[src/rtl/switch_debounce.sv]
// rtl/switch_debounce.sv - two-flop synchroniser plus per-channel debounce FSM for N switches.
// Define SW_TOGGLE_EN to make sw_db a per-channel toggle that flips on each debounced press.
module switch_debounce #(
  parameter int N               = 3,
  parameter int DEBOUNCE_CYCLES = 4,
  parameter int CNT_W           = 20
) (
  input  logic         clk,
  input  logic         rst_n,
  input  logic [N-1:0] sw_raw,
  output logic [N-1:0] sw_db,
  output logic [N-1:0] sw_chg,
  output logic         any_chg
);

  typedef enum logic {
    STABLE   = 1'b0,
    COUNTING = 1'b1
  } state_t;

  localparam logic [CNT_W-1:0] CNT_LAST = CNT_W'(DEBOUNCE_CYCLES - 1);
  localparam logic [CNT_W-1:0] CNT_ONE  = CNT_W'(1);

  logic [N-1:0]     sync1;
  logic [N-1:0]     sync2;
  logic [N-1:0]     lvl;
  logic [N-1:0]     mism;
  logic [N-1:0]     flip;
  logic [N-1:0]     chg_d;
  state_t           state_q [N];
  state_t           state_d [N];
  logic [CNT_W-1:0] cnt_q   [N];
  logic [CNT_W-1:0] cnt_d   [N];

  always_ff @(posedge clk or negedge rst_n) begin
    if (!rst_n) begin
      sync1 <= '0;
      sync2 <= '0;
    end else begin
      sync1 <= sw_raw;
      sync2 <= sync1;
    end
  end

  assign mism = sync2 ^ lvl;

  // The counter is cleared on every flip and bounce-back, so it never wraps.
  always_comb begin
    for (int i = 0; i < N; i++) begin
      state_d[i] = state_q[i];
      cnt_d[i]   = cnt_q[i];
      flip[i]    = 1'b0;
      case (state_q[i])
        STABLE: begin
          cnt_d[i] = '0;
          if (mism[i]) begin
            if (DEBOUNCE_CYCLES == 1) begin
              flip[i] = 1'b1;
            end else begin
              state_d[i] = COUNTING;
              cnt_d[i]   = CNT_ONE;
            end
          end
        end
        COUNTING: begin
          if (!mism[i]) begin
            state_d[i] = STABLE;
            cnt_d[i]   = '0;
          end else if (cnt_q[i] == CNT_LAST) begin
            flip[i]    = 1'b1;
            state_d[i] = STABLE;
            cnt_d[i]   = '0;
          end else begin
            cnt_d[i] = cnt_q[i] + CNT_ONE;
          end
        end
        default: begin
          state_d[i] = STABLE;
          cnt_d[i]   = '0;
        end
      endcase
    end
  end

  always_ff @(posedge clk or negedge rst_n) begin
    if (!rst_n) begin
      for (int i = 0; i < N; i++) begin
        state_q[i] <= STABLE;
        cnt_q[i]   <= '0;
      end
      lvl     <= '0;
      sw_chg  <= '0;
      any_chg <= 1'b0;
    end else begin
      for (int i = 0; i < N; i++) begin
        state_q[i] <= state_d[i];
        cnt_q[i]   <= cnt_d[i];
      end
      lvl     <= lvl ^ flip;
      sw_chg  <= chg_d;
      any_chg <= |chg_d;
    end
  end

`ifdef SW_TOGGLE_EN
  logic [N-1:0] tog;

  // Only debounced rising edges (level currently 0 and flipping) toggle the output.
  assign chg_d = flip & ~lvl;

  always_ff @(posedge clk or negedge rst_n) begin
    if (!rst_n) begin
      tog <= '0;
    end else begin
      tog <= tog ^ chg_d;
    end
  end

  assign sw_db = tog;
`else
  assign chg_d = flip;
  assign sw_db = lvl;
`endif

endmodule

[config.mk]
export PLATFORM = ihp-sg13g2
export DESIGN_NAME = switch_debounce
export DESIGN_NICKNAME = d
export VERILOG_FILES = /design/src/rtl/switch_debounce.sv
export SDC_FILE = /design/constraint.sdc
export NUM_CORES = 1
export LEC_CHECK = 0
export BUFFER_PORTS_ARGS = -buffer_cell sg13g2_buf_2
export CAP_MARGIN = 20
export CORE_MARGIN = 30
export CORE_UTILIZATION = 66
export CTS_BUF_LIST = sg13g2_buf_4
export DETAILED_ROUTE_END_ITERATION = 10
export HOLD_SLACK_MARGIN = 0.08
export PLACE_DENSITY = 0.95
export SYNTH_ARGS = -nofsm -noshare
export SYNTH_HDL_FRONTEND = slang
export SYNTH_SLANG_ARGS = --single-unit
[constraint.sdc]
create_clock -name clk -period 2.69 [get_ports clk]
set_input_delay 0.807 -clock clk [delete_from_list [all_inputs] [get_ports clk]]
set_output_delay 0.807 -clock clk [all_outputs]
set_load 0.05 [all_outputs]
[Word level (Yosys, flattened, before mapping)]
Cells that the tools add are included.
Word-level totals
  bits in registers: 76
  input bits: 5
  logic and storage cells: 56
  output and inout port bits: 7
Cells by class
  reduce and logical (&&, ||, !) cells: 1
  $add $sub $neg: 3
  bitwise operators: 5
  eq/ne operators: 3
  mux-type cells: 33
Operators with widths (count)
  20-bit 2-to-1 mux: 6
  20-bit case mux with 2 select lines: 3
  20-bit by 1-bit adder with 20-bit output, second input constant: 3
  20-bit by 2-bit == test with 1-bit output, second input constant: 3
  1-bit 2-to-1 mux: 21
  1-bit case mux with 2 select lines: 3
  3-bit bitwise XOR: 2
  1-bit inverter: 3
  3-bit OR reduction: 1

[Depth between registers and ports, before layout]
Gate-level depths: netlist (run 1).
  word-level depth: 5
  mapped depth: 6
  mapped depth without buffers: 4

[Worst setup path after synthesis (run 1)]
No wires, ideal clock.
  kind: reg-to-output
  start: reg lvl[0], in the netlist sw_db[0]
  end: out sw_db[0]
  path buffers: 0
  data arrival time: 0.326 ns
  setup slack: 1.557 ns
  stages on the path, launching flop included: 1
  data required time: 1.883 ns
  cells stage by stage: dfrbpq_1
RTL lines
  start: declaration: RTL line 26  | logic [N-1:0] lvl;
  start signal: assignment: RTL line 99  | lvl <= lvl ^ flip;
  end: declaration: RTL line 11  | output logic [N-1:0] sw_db,
No word-level cell between the ends.

[Final worst setup path (run 1)]
  start: reg lvl[0], in the netlist sw_db[0]
  end: out sw_db[0]
No word-level cell between the ends.

==> results of run 1 <==
per-layer routing:
metal	vias up	part of all wire [%]	wire length (um)	track usage [%]
Metal4	0	5.2	510	0.05209
Metal5	-	0	0	0
Metal1	1421	-	-	-
Metal3	106	41	3956	7.706
Metal2	1240	54	5263	14.43
synth_stat cells:
| cell | number |
|---|---|
| sg13g2_nand4_1 | 22 |
| sg13g2_dfrbpq_1 | 76 |
| sg13g2_o21ai_1 | 11 |
| sg13g2_nand2_1 | 18 |
| sg13g2_nor3_1 | 5 |
| sg13g2_inv_1 | 14 |
| sg13g2_buf_4 | 1 |
| sg13g2_or2_1 | 1 |
| sg13g2_buf_2 | 2 |
| sg13g2_nand3b_1 | 1 |
| sg13g2_nor2_1 | 60 |
| sg13g2_xor2_1 | 12 |
| sg13g2_nand3_1 | 21 |
| sg13g2_buf_1 | 7 |
| sg13g2_xnor2_1 | 29 |
| sg13g2_mux2_1 | 10 |
| sg13g2_nor2b_1 | 1 |
| sg13g2_a21o_1 | 2 |
| sg13g2_nor3_2 | 1 |
| sg13g2_and2_1 | 7 |
| sg13g2_and3_1 | 2 |
| sg13g2_or3_1 | 7 |
| sg13g2_a21oi_1 | 16 |
| sg13g2_nand2b_1 | 3 |
| sg13g2_and4_1 | 6 |
| sg13g2_nor4_1 | 26 |
| sg13g2_nor4_2 | 2 |
worst reg2reg max path: cells and delay by family (launching register included):
family | cells | stage delay (ns)
flip-flops | 1 | 0.24
multiplexers | 1 | 0.17
AND/OR/NAND/NOR | 3 | 0.89
registers in the layout, indices dropped and copies added (netlist names):
signal	count
cnt_q	60
sw_chg	3
sync2	3
any_chg	1
sync1	3
state_q	3
sw_db	3
power groups by stage:
stage / clock network, mW / registers, mW / logic (mW)
after floorplan: 0 / 1.76 / 0.157
after global placement: 0 / 1.74 / 0.274
after detailed placement: 0 / 1.74 / 0.287
after CTS: 0.480 / 1.72 / 0.289
after global routing: 0.520 / 1.73 / 0.317
final: 0.469 / 1.72 / 0.287
layout make-up:
type / count / area, um^2 / area share, %
clock buffers: 17 / 246.8 / 3.493
clock inverters: 4 / 21.77 / 0.3082
inverters: 14 / 76.20 / 1.079
multi-input cells: 263 / 2754 / 38.99
flip-flops and latches: 76 / 3723 / 52.71
repair buffers: 30 / 241.3 / 3.416
through the flow:
| stage | utilization (%) | cells | instance area, um^2 | power [mW] |
|---|---|---|---|---|
| 6_report | 71.99 | 404 | 7063 | 2.480 |
| 5_1_grt | 71.99 | 404 | 7063 | 2.568 |
| 4_1_cts | 71.99 | 404 | 7063 | 2.492 |
| 3_5_place_dp | 69.25 | 383 | 6795 | 2.029 |
| 3_3_place_gp | 69.25 | 383 | 6795 | 2.009 |
| 2_1_floorplan | - | 363 | 6637 | 1.921 |
cell families (layout without fill, tap and decap cells):
group / Yosys count / after routing / share of synthesized area (%)
buffers and inverters: 24 / 65 / 2.406
XOR/XNOR: 41 / 41 / 8.967
AO/OA/AOI/OAI: 29 / 29 / 4.073
AND/OR/NAND/NOR: 183 / 183 / 25.72
flip-flops: 76 / 76 / 56.10
multiplexers: 10 / 10 / 2.734
final timing paths:
check | endpoint | slack (ns) | cells past startpoint | startpoint
max reg2reg | cnt_q[39] | 1.27 | 4 | cnt_q[24]
min reg2reg | sync2[0] | 0.19 | 0 | sync1[0]
max | sw_db[0] | 1.20 | 1 | sw_db[0]
max in group asynchronous | sw_chg[0] | 1.30 | 4 | rst_n
min | sync2[0] | 0.19 | 0 | sync1[0]
min in group asynchronous | cnt_q[33] | 0.76 | 1 | rst_n
==> results.md, run 1 <==
- For this design, the CTS-stage hold fixing added 0 buffers.
- Setup repair after global routing left no endpoint under its margin.
- The number of max-fanout violations in the final report is 1.
- Combinational logic is responsible for ~12% of the overall power.
- The share of Yosys cell area claimed by the top area cell type is 56.10%.
- In this run the core area contains 26 standard-cell rows.
- The total area inside the core boundary comes to a little under 10000 um^2.
- The analysis attributes to net switching a power of ~0.50 mW.
- The pin slew with the least headroom to its limit is roughly 0.4 ns.
- Internal power comes to between 1.5 and 2 mW.
- Synthesis inferred 76 register bits.
- The via-per-instance ratio is ~6.8.
- The number of I/O pins is 12.
- Synthesis produced a netlist whose cell count is roughly 360.
- The largest net degree at the start of global routing is 17.
- The shortest clock period the worst path allows after layout is about 1.5 ns.
- The number of post-CTS setup repair buffers is 0.
- Among all stages on the critical path, the largest delay is contributed by sg13g2_dfrbpq_1.
- The switching portion of total power is between 20% and 30%.
- Dividing the detail-routed wire length by the instance count gives around 24 um.
- The final reports fail on max-fanout violations.
- The number of fill cells in the layout is around 420.
- The total setup violations reported at the end of the flow is 0.
- The run finished, with violations left.
- The power per standard cell area is approximately 350 nW/um^2.
- sg13g2_dfrbpq_1 takes more of the synthesized area than any other cell.
- The worst path arrival time is roughly 0.7 ns.
- The number of global-route vias before repair came to ~2700.
- After synthesis the cells add up to between 6000 and 7000 um^2.
- The library cell used as clock root buffer is sg13g2_buf_4.
- The clock arrives with roughly 0.0073 ns of skew.
- For the worst-skew pair, the clock arrives at the later sink with an insertion delay of between 0.2 and 0.3 ns.
- The floorplan die area is ~26000 um^2.
- When the netlist entered floorplanning its net count stood at around 370.
- The type of the setup path with the least slack is reg -> out.
- The library cells used most frequently in the layout, excluding fill and tap cells, are 76 x sg13g2_dfrbpq_1, 60 x sg13g2_nor2_1, 29 x sg13g2_xnor2_1.
- The total clock buffers created by CTS is 17.
- After global routing the overflow that remains totals 0.
- The clock net in this run drives a total of 76 sinks.
- The relative contribution of the clock network to total power is between 10% and 20%.
- The mean instance size in the synthesized netlist is ~18 um^2.
- The post-cts gate resize count is 0.
- The final route contains roughly 2800 vias.
- Broken down by cell family, the worst path's largest delay share belongs to flip-flops.
- Leaving out fill and tap cells, the most frequent cell in the layout is sg13g2_dfrbpq_1.
- The share of total power in sequential cells is ~70%.
- The count of cell types in the netlist is 27.
- The global-route wire length before repair is about 16 mm.
- The worst path buffer plus inverter count is 1.
- The number of input and output port buffers inserted is 11.
- The clock passes through at most 2 buffers.
- The design received a total of 0 well taps at floorplan.
- Hold timing on the final database bottoms out at a slack of around 0.19 ns.
- The pre-antenna-repair detailed-routing pass consisted of 4 iterations.
- Sorting the synthesized cells by area gives the leading types as sg13g2_dfrbpq_1 56%, sg13g2_nor2_1 6.6%, sg13g2_xnor2_1 6.3%.
- The share of the cycle needed by the critical path after routing is 55.29%.
- The signal on the critical path passes through buf_2.
- The final weighted congestion in routability-driven placement is about 0.47.
- The final count of hold timing violations came to 0.
- In this design, the stage delay of the slowest critical-path cell is about 0.23 ns.
- Across the run, the number of max-cap violations was 0.
- The fraction of layout cells with a size suffix above 1 is under 10%.
- Of all nets on the critical path, the largest fanout is 4.
- The portion of the post-synthesis area used by sequential elements is between 50% and 60%.
- The worst-case IR drop observed on VDD is 3.181 mV.
- The overall global routing resource usage is around 5.4%.
- The max-slew violation count is 0.
- The layout-stage area growth over the synthesis result is 6.424%.
- STA puts the critical path data required time at 1.88 ns.
- The classification of the worst-slack hold path is reg -> reg.
- The routed design has slightly below 10 mm of wire.
- The post-CTS clock slew at the launch and capture registers of the worst setup and hold paths is 0.05 ns.
- After layout, the worst setup slack is 1.203 ns.
- The diode insertion count for antenna repair is 0.
- The post-detailed-route count of antenna-violating nets is 0.
- Measured along the x axis, the die boundary spans roughly 160 um.
- The worst setup path is launched from a flip-flop.
- For this run, the number of Yosys warnings is 1.
- The starting density of the core is approximately 68%.
- The number of antenna violations at the first check in global routing is 0.
- Static timing analysis puts the maximum clock frequency at 672.3 MHz.
- The TritonCTS clock tree is built.
- In the final design database the tool counted 407 nets.
- Setup total negative slack on the finished layout was measured at 0 ns.
- CTS built an H-tree with a depth of 4.
- The final HPWL from detailed placement is between 7 and 8 mm.
- The worst setup slack before clock tree synthesis is about 1 ns.
- The critical path endpoint category is an output port.
- The static leakage is roughly 210 nW.
- The die is 160.3 um tall.
- For this block, the initial DRC count from the detailed router was 225.
- For this run, design rule violations remaining after detail routing come to 0.
- The worst pin sits at a relative slew slack of a little over four fifths.
Power figures use the tool's default switching activity.
==> run 2, diff against run 1 <==
Settings changed: ABC_AREA set to 1, CORE_UTILIZATION 66 to 55, PLACE_DENSITY 0.95 to 0.87.
Clock period 2.69 ns to 1.2 ns, I/O delays scaled along.
==> run 2 against run 1 <==
Effect of this change: the run ends with max-fanout violations, negative setup slack unresolved; utilization grew 0.17 points; first-iteration DRC count grew 1.8%; synthesized cell count shrank 2.8%; highest routed layer is now Metal5; largest power group unchanged; via count grew 8.9%; clock skew grew 0.00092 ns.
==> results.md, run 2 <==
- The vias after detailed routing is 3014 (+8.9%).
- The count of maximum capacitance violations came to 0 (unchanged).
- The final worst clock skew came to 0.008250 ns (+0.0009201 ns).
- The max-slew violation count is 0 (unchanged).
- The site row count came to 27 (+3.8%).
- The mean instance size in the synthesized netlist is 17.29 um^2 (-5.4%).
- The number of input and output port buffers inserted is 11 (unchanged).
- The cell that appears most often on the critical path is sg13g2_nor3_2.
- The starting density of the core came to 57.15% (-10 points).
- The final HPWL from detailed placement was 7.321 mm (+1.1%).
- The final weighted congestion in routability-driven placement is 0.4756 (+1.3%).
- The biggest fanout along the worst timing path is 4 (unchanged).
- The maximum vdd ir drop is 6.238 mV (+96%).
- The detailed-route DRC error count came to 0 (unchanged).
- The classification of the worst-slack hold path is in -> reg.
- The post-layout instance count excluding filler cells is 502 (+24%).
- The global-route wire length before repair is 17.29 mm (+6.4%).
- By area the synthesized netlist is led by sg13g2_dfrbpq_1 61%, sg13g2_nor2_1 8.4%, sg13g2_nor3_1 7.4%.
- The final routed wirelength across all metal layers is 11.54 mm (+19%).
- The final core utilization is 72.15% (+0.17 points).
- The post-detailed-route count of antenna-violating nets is 0 (unchanged).
- The worst hold slack is 0.1547 ns (-0.03878 ns).
- The number of violations reported at the end of detailed-routing iteration 0 is 229 (+1.8%).
- The power per standard cell area was 760.4 nW/um^2 (+120%).
- The static leakage is 234.6 nW (+12%).
- The number of antenna violations at the first check in global routing is 0 (unchanged).
- The leading cell type by number of instances after synthesis is sg13g2_dfrbpq_1.
- The post-CTS clock slew at the launch and capture registers of the worst setup and hold paths came to 0.04 ns (about the same).
- The number of max-fanout violations in the final report is 1 (unchanged).
- The fraction of layout cells with a size suffix above 1 came to 28.29% (+20 points).
- In the layout the commonest cells are 85 x sg13g2_buf_1, 70 x sg13g2_dfrbpq_1, 58 x sg13g2_inv_1.
- The run finished, with violations left.
- The number of flip-flops in the largest register is 60 (unchanged).
- The overall global routing resource usage is 5.592% (+0.24 points).
- The placed standard-cell area came to 6875 um^2 (+1.2%).
- The number of global-route vias before repair was 2961 (+8.9%).
- Static timing analysis puts the maximum clock frequency at between 600 and 700 MHz.
- The total congestion overflow after global routing was 0 (unchanged).
- From synthesis to final layout, the design area changed by 26.25%.
- The post-synthesis cell area was 6104 um^2 (-8.0%).
- The worst path arrival time is 1.83 ns (+1.15 ns).
- The clock latency on the worst-skew pair is 0.29 ns (about the same).
- The count of nets after finishing was 494 (+21%).
- The number of sinks driven by the clock tree is 76 (unchanged).
- The routed wire length per instance is 22.98 um (-4.6%).
- The count of hold-fix buffers inserted at cts is 0 (unchanged).
- STA classifies the critical path startpoint as a flip-flop.
- By count the netlist is led by 76 x sg13g2_dfrbpq_1, 71 x sg13g2_nor2_1, 56 x sg13g2_inv_1.
- The well tap count is 0 (unchanged).
- The maximum number of buffers from clock root to sink was 2 (unchanged).
- The largest net degree at the start of global routing was 17 (unchanged).
- The count of cell types in the netlist came to 22 (-19%).
- The cell total after placement is 445 (+16%).
- The floorplan die area was 27340 um^2 (+6.4%).
- The library cell used as clock root buffer is sg13g2_buf_4.
- The number of fill cells in the layout is 446 (+7.2%).
- The final count of hold timing violations is 0 (unchanged).
- The post-layout worst setup margin is -0.4475 ns (-1.650 ns).
- The number of instances in the synthesized netlist is 353 (-2.8%).
- The critical path is of the reg -> reg type.
- The largest individual stage delay along the critical path comes from the cell sg13g2_dfrbpq_2.
- The pin slew with the least headroom to its limit is 0.2173 ns (-0.1817 ns).
- The portion of the post-synthesis area used by sequential elements is 61.00% (+4.9 points).
- The diode insertion count for antenna repair is 0 (unchanged).
- The share of Yosys cell area claimed by the top area cell type came to 61.00% (+4.9 points).
- The total clock buffers created by CTS is 17 (unchanged).
- The largest register by flop count is cnt_q.
- For the finished layout, the period the worst path requires is roughly 1.6 ns.
- The number of synthesized register bits is 76 (unchanged).
- The post-synthesis net count came to 358 (-2.7%).
- The via-per-instance ratio came to 6.004 (-12%).
- Traced cell by cell, the critical path runs through nand2_2, nor3_2, nand4_1, nor3_2, nand4_1, nor3_2, nand3_1, nor3_2, nand3_1, nand2_1, nor2b_2.
- The most common library cell in the layout ignoring fill and taps is sg13g2_buf_1.
- The required time at the worst-slack endpoint came to 1.38 ns (-0.50 ns).
- The final reports fail on max-fanout violations, negative setup slack.
- The total non-filler cell area in the finished layout is 7706 um^2 (+9.1%).
- The worst slew slack as a fraction of its limit came to 91.33% (+7.2 points).
- The library cell occupying the most area in the post-synthesis netlist is sg13g2_dfrbpq_1.
- The share of the cycle needed by the critical path after routing is 137.3%.
- The die boundary width is 165.3 um (+3.2%).
- In the synthesized netlist the dominant register cell turns out to be sg13g2_dfrbpq_1.
- STA classifies the critical path endpoint as a flip-flop.
- The total setup violations reported at the end of the flow is 26 (+26).
- The setup TNS after final layout is -6.319 ns (-6.319 ns).
- The number of optimization iterations in the first detailed-route pass came to 4 (unchanged).
- The vertical die dimension is 165.3 um (+3.2%).
- The CTS H-tree depth was 4 (unchanged).
- TritonCTS built the clock tree.
- The number of I/O pins is 12 (unchanged).
- Setup repair after global routing could not meet its margin everywhere.
- The largest incremental delay on the critical path is 0.20 ns (-0.03 ns).
- The total number of yosys warnings is 1 (unchanged).
- The core region area is 10680 um^2 (+8.8%).
## run 2: layer usage
metal	wire length, um	global-route usage [%]
Metal3	4235	7.808
Metal4	719	0.2356
Metal2	6577	15.21
Metal5	6	0
## run 2: cell type report
class	count	area (um^2)	area share (%)
flip-flops and latches	76	3734	48.46
multi-input cells	218	2301	29.86
repair buffers	120	1011	13.12
clock inverters	15	81.65	1.060
clock buffers	17	246.8	3.202
inverters	56	332.0	4.309
## run 2: worst max-delay path, delay by kind of cell, from the launching register on
| family | cells | cell delay (ns) |
|---|---|---|
| flops | 1 | 0.20 |
| simple gates | 11 | 1.34 |
## run 2: final timing paths
check                               start        end  slack (ns)  cells past startpoint
max in group asynchronous           rst_n  cnt_q[18]        0.36                      5
worst min-delay path            sw_raw[0]   sync1[0]        0.15                      1
min in group asynchronous           rst_n  cnt_q[39]        0.43                      2
worst max-delay path            cnt_q[40]  cnt_q[59]       -0.45                     11
worst min register to register   sync1[1]   sync2[1]        0.20                      0
worst max register to register  cnt_q[40]  cnt_q[59]       -0.45                     11
## run 2: metrics by stage
stage,total power [mW],worst slack [ns]
6_report,5.860,-0.4475
3_5_place_dp,4.623,-0.3769
4_1_cts,5.783,-0.3211
2_1_floorplan,4.294,-0.3738
3_3_place_gp,4.592,-0.2354
5_1_grt,6.056,-0.5728
## run 2: logic make-up after synthesis
logic type / share of synthesized area (%)
AND/OR/NAND/NOR: 30.77
flip-flops: 61.00
buffers and inverters: 5.351
AO/OA/AOI/OAI: 1.278
XOR/XNOR: 0.7134
multiplexers: 0.8918
## run 2: repair_timing
| item | in CTS | in global routing |
|---|---|---|
| pin swaps | 10 | 16 |
| endpoints found under the setup margin | 24 | 41 |
| resized for setup | 30 | 54 |
| setup buffers | 42 | 18 |
| hold endpoints to repair | 0 | 0 |
## run 2: report_power, final
| part | internal [mW] | switching (mW) |
|---|---|---|
| Combinational | 0.283 | 0.600 |
| Sequential | 3.72 | 0.0936 |
| Clock | 0.553 | 0.605 |
| Total | 4.56 | 1.30 |
==> run 3, diff against run 2 <==
Settings changed: BUFFER_PORTS_ARGS -buffer_cell sg13g2_buf_2 to not set, CORE_UTILIZATION 55 to 63, DONT_BUFFER_PORTS set to 1, PLACE_DENSITY 0.87 to 0.92.
Clock period 1.2 ns to 1.7 ns, I/O delays scaled along.
==> run 3 against run 2 <==
Effect of this change: register-to-register slack improved by 0.41 ns; clock skew decreased by 0.0027 ns; the run still ends with max-fanout violations, negative setup slack unresolved; global-route usage decreased by 0.87 points; power decreased by 33%; sequential share of layout area increased by 7.6 points; flip-flop and latch count unchanged; cell area decreased by 13%; maximum frequency decreased by 5.0%; die area decreased by 8.2%; critical endpoint is now cnt_q[39].
==> results.md, run 3 (same netlist as run 2, synthesis figures left out) <==
- The worst slew slack as a fraction of its limit is 89.43% (-1.9 points).
- The maximum vdd ir drop is 9.543 mV (+53%).
- The static leakage is 201.2 nW (-14%).
- The maximum number of buffers from clock root to sink was 2 (unchanged).
- The floorplan die area is 25100 um^2 (-8.2%).
- The number of antenna violations at the first check in global routing is 0 (unchanged).
- The pin slew with the least headroom to its limit is 0.2650 ns (+0.04771 ns).
- The final count of hold timing violations is 0 (unchanged).
- The number of max-fanout violations in the final report was 1 (unchanged).
- In the layout the commonest cells are 69 x sg13g2_dfrbpq_1, 68 x sg13g2_nor2_1, 59 x sg13g2_inv_1.
- The relative contribution of the clock network to total power came to 19.0% (-0.8 points).
- The final weighted congestion in routability-driven placement is 0.4786 (+0.63%).
- The via-per-instance ratio is 6.324 (+5.3%).
- The shortest clock period the worst path allows after layout is 1.734 ns (+0.08670 ns).
- The number of optimization iterations in the first detailed-route pass was 4 (unchanged).
- The number of input and output port buffers inserted is 0 (-11).
- The number of violations reported at the end of detailed-routing iteration 0 came to 200 (-13%).
- The number of sinks driven by the clock tree is 76 (unchanged).
- The setup TNS after final layout is -0.04762 ns (+6.272 ns).
- The max-slew violation count was 0 (unchanged).
- The detailed-route DRC error count is 0 (unchanged).
- The placed standard-cell area is 6213 um^2 (-9.6%).
- The worst hold slack was 0.1938 ns (+0.03916 ns).
- The biggest fanout along the worst timing path is 4 (unchanged).
- The checks that failed: max-fanout violations, negative setup slack.
- The critical path startpoint category is a flip-flop.
- The routed wire length per instance is 22.56 um (-1.8%).
- The global-route wire length before repair was 13.98 mm (-19%).
- STA classifies the critical path endpoint as a flip-flop.
- The share of the cycle needed by the critical path after routing is 102.0% (-35 points).
- The final worst clock skew is 0.005587 ns (-0.002663 ns).
- The diode insertion count for antenna repair came to 0 (unchanged).
- Ranked by flip-flop count, first place goes to cnt_q.
- The post-detailed-route count of antenna-violating nets is 0 (unchanged).
- The setup path with the least slack is of type reg -> reg.
- The switching power total is 0.7815 mW (-40%).
- The final routed wirelength across all metal layers is 9.251 mm (-20%).
- The combinational group share of total power is 11.3% (-3.8 points).
- The overall global routing resource usage is 4.722% (-0.87 points).
- The power per standard cell area was 588.1 nW/um^2 (-23%).
- The library cell used as clock root buffer is sg13g2_buf_4.
- The die boundary width is 158.4 um (-4.2%).
- The count of nets after finishing is 413 (-16%).
- The total setup violations reported at the end of the flow was 3 (-88%).
- The vertical die dimension is 158.4 um (-4.2%).
- The internal portion of total power was 3.138 mW (-31%).
- The total congestion overflow after global routing is 0 (unchanged).
- The classification of the worst-slack hold path is reg -> reg.
- The count of maximum capacitance violations was 0 (unchanged).
- The total clock buffers created by CTS is 17 (unchanged).
- The post-layout instance count excluding filler cells is 410 (-18%).
- The achievable frequency is 576.6 MHz (-5.0%).
- The flow ran to the end, but the final reports show violations.
- The switching portion of total power came to 19.94% (-2.2 points).
- The post-layout worst setup margin is -0.03418 ns (+0.4133 ns).
- The library cell used most frequently in the layout, excluding fill and tap cells, is sg13g2_dfrbpq_1.
- The count of hold-fix buffers inserted at cts is 0 (unchanged).
- The well tap count is 0 (unchanged).
- The TritonCTS clock tree is built.
- The number of flip-flops in the largest register came to 60 (unchanged).
- Setup repair after global routing could not meet its margin everywhere.
- The fraction of layout cells with a size suffix above 1 came to 12.93% (-15 points).
- The vias after detailed routing is 2593 (-14%).
- The core region area is 9253 um^2 (-13%).
- The final HPWL from detailed placement is 6.142 mm (-16%).
- From synthesis to final layout, the design area changed by 9.215%.
- The starting density of the core is 65.96% (+8.8 points).
- The number of I/O pins is 12 (unchanged).
- The share of total power in sequential cells is 69.7% (+4.5 points).
- The cell total after placement was 368 (-17%).
- The worst path arrival time was 1.90 ns (+0.07 ns).
- The clock latency on the worst-skew pair came to 0.28 ns (about the same).
- The total non-filler cell area in the finished layout came to 6666 um^2 (-13%).
- The number of global-route vias before repair is 2401 (-19%).
- The largest net degree at the start of global routing came to 77 (+60).
- The CTS H-tree depth is 4 (unchanged).
- The post-CTS clock slew at the launch and capture registers of the worst setup and hold paths is 0.04 ns (about the same).
- The required time at the worst-slack endpoint is 1.86 ns (+0.48 ns).
- The site row count is 25 (-7.4%).
==> run 3: cell types whose count changed in the layout (fill, tap and decap cells not counted), sizes merged <==
cell / previous run / this run
buf: 137 / 56
inv: 71 / 60
==> run 3: per-stage QoR <==
stage / worst slack, ns / total power, mW / util (%)
2_1_floorplan: 0.1158 / 3.024 / -
6_report: -0.03418 / 3.920 / 72.04
3_5_place_dp: -0.03921 / 3.151 / 67.14
4_1_cts: -0.007298 / 3.883 / 70.35
3_3_place_gp: 0.08102 / 3.123 / 67.14
5_1_grt: -0.1670 / 4.038 / 72.04
==> run 3: area by class of cell <==
cell class	count	area [um^2]
Fill cell	382	2587
Clock buffer	17	246.8
Timing Repair Buffer	39	283.0
Clock inverter	4	21.77
Inverter	56	306.6
Multi-Input combinational cell	218	2072
Sequential cell	76	3736
==> run 3: final timing paths <==
path | from | end | slack, ns | cells after the start
setup / recovery | cnt_q[20] | cnt_q[39] | -0.03 | 11
hold reg to reg | sync1[0] | sync2[0] | 0.19 | 0
hold / removal | sync1[0] | sync2[0] | 0.19 | 0
max in group asynchronous | rst_n | sw_chg[0] | 1.31 | 0
setup reg to reg | cnt_q[20] | cnt_q[39] | -0.03 | 11
min in group asynchronous | rst_n | cnt_q[17] | 0.33 | 0
==> run 3: worst max-delay path, stage by stage, from the launching register on <==
cell and delay (ns):
sg13g2_dfrbpq_2 0.20, sg13g2_nand2_2 0.08, sg13g2_nor3_2 0.16, sg13g2_nand4_1 0.18
sg13g2_nor3_2 0.13, sg13g2_nand4_1 0.18, sg13g2_nor3_2 0.13, sg13g2_nand3_1 0.16
sg13g2_nor3_2 0.18, sg13g2_nand2_2 0.09, sg13g2_nand2b_2 0.03, sg13g2_nor2b_2 0.09
==> run 3: power by group through the flow <==
stage / clock network, mW / registers [mW] / logic (mW)
3_3_place_gp: 0 / 2.74 / 0.379
6_report: 0.745 / 2.73 / 0.441
3_5_place_dp: 0 / 2.75 / 0.397
2_1_floorplan: 0 / 2.77 / 0.255
5_1_grt: 0.816 / 2.74 / 0.480
4_1_cts: 0.758 / 2.72 / 0.401
==> run 3: what timing repair did <==
action / CTS / global route
resized for setup: 0 / 12
endpoints found under the setup margin: 3 / 12
hold endpoints to repair: 0 / 0
pin swaps: 4 / 19
setup buffers: 4 / 17
==> run 3: routing by layer <==
metal	global-route usage, %	vias up	wire length, um	share of wire, %
Metal3	6.496	83	3395	37
Metal2	13.16	1182	5419	59
Metal1	-	1328	-	-
Metal5	0	-	0	0
Metal4	0	0	436	4.7
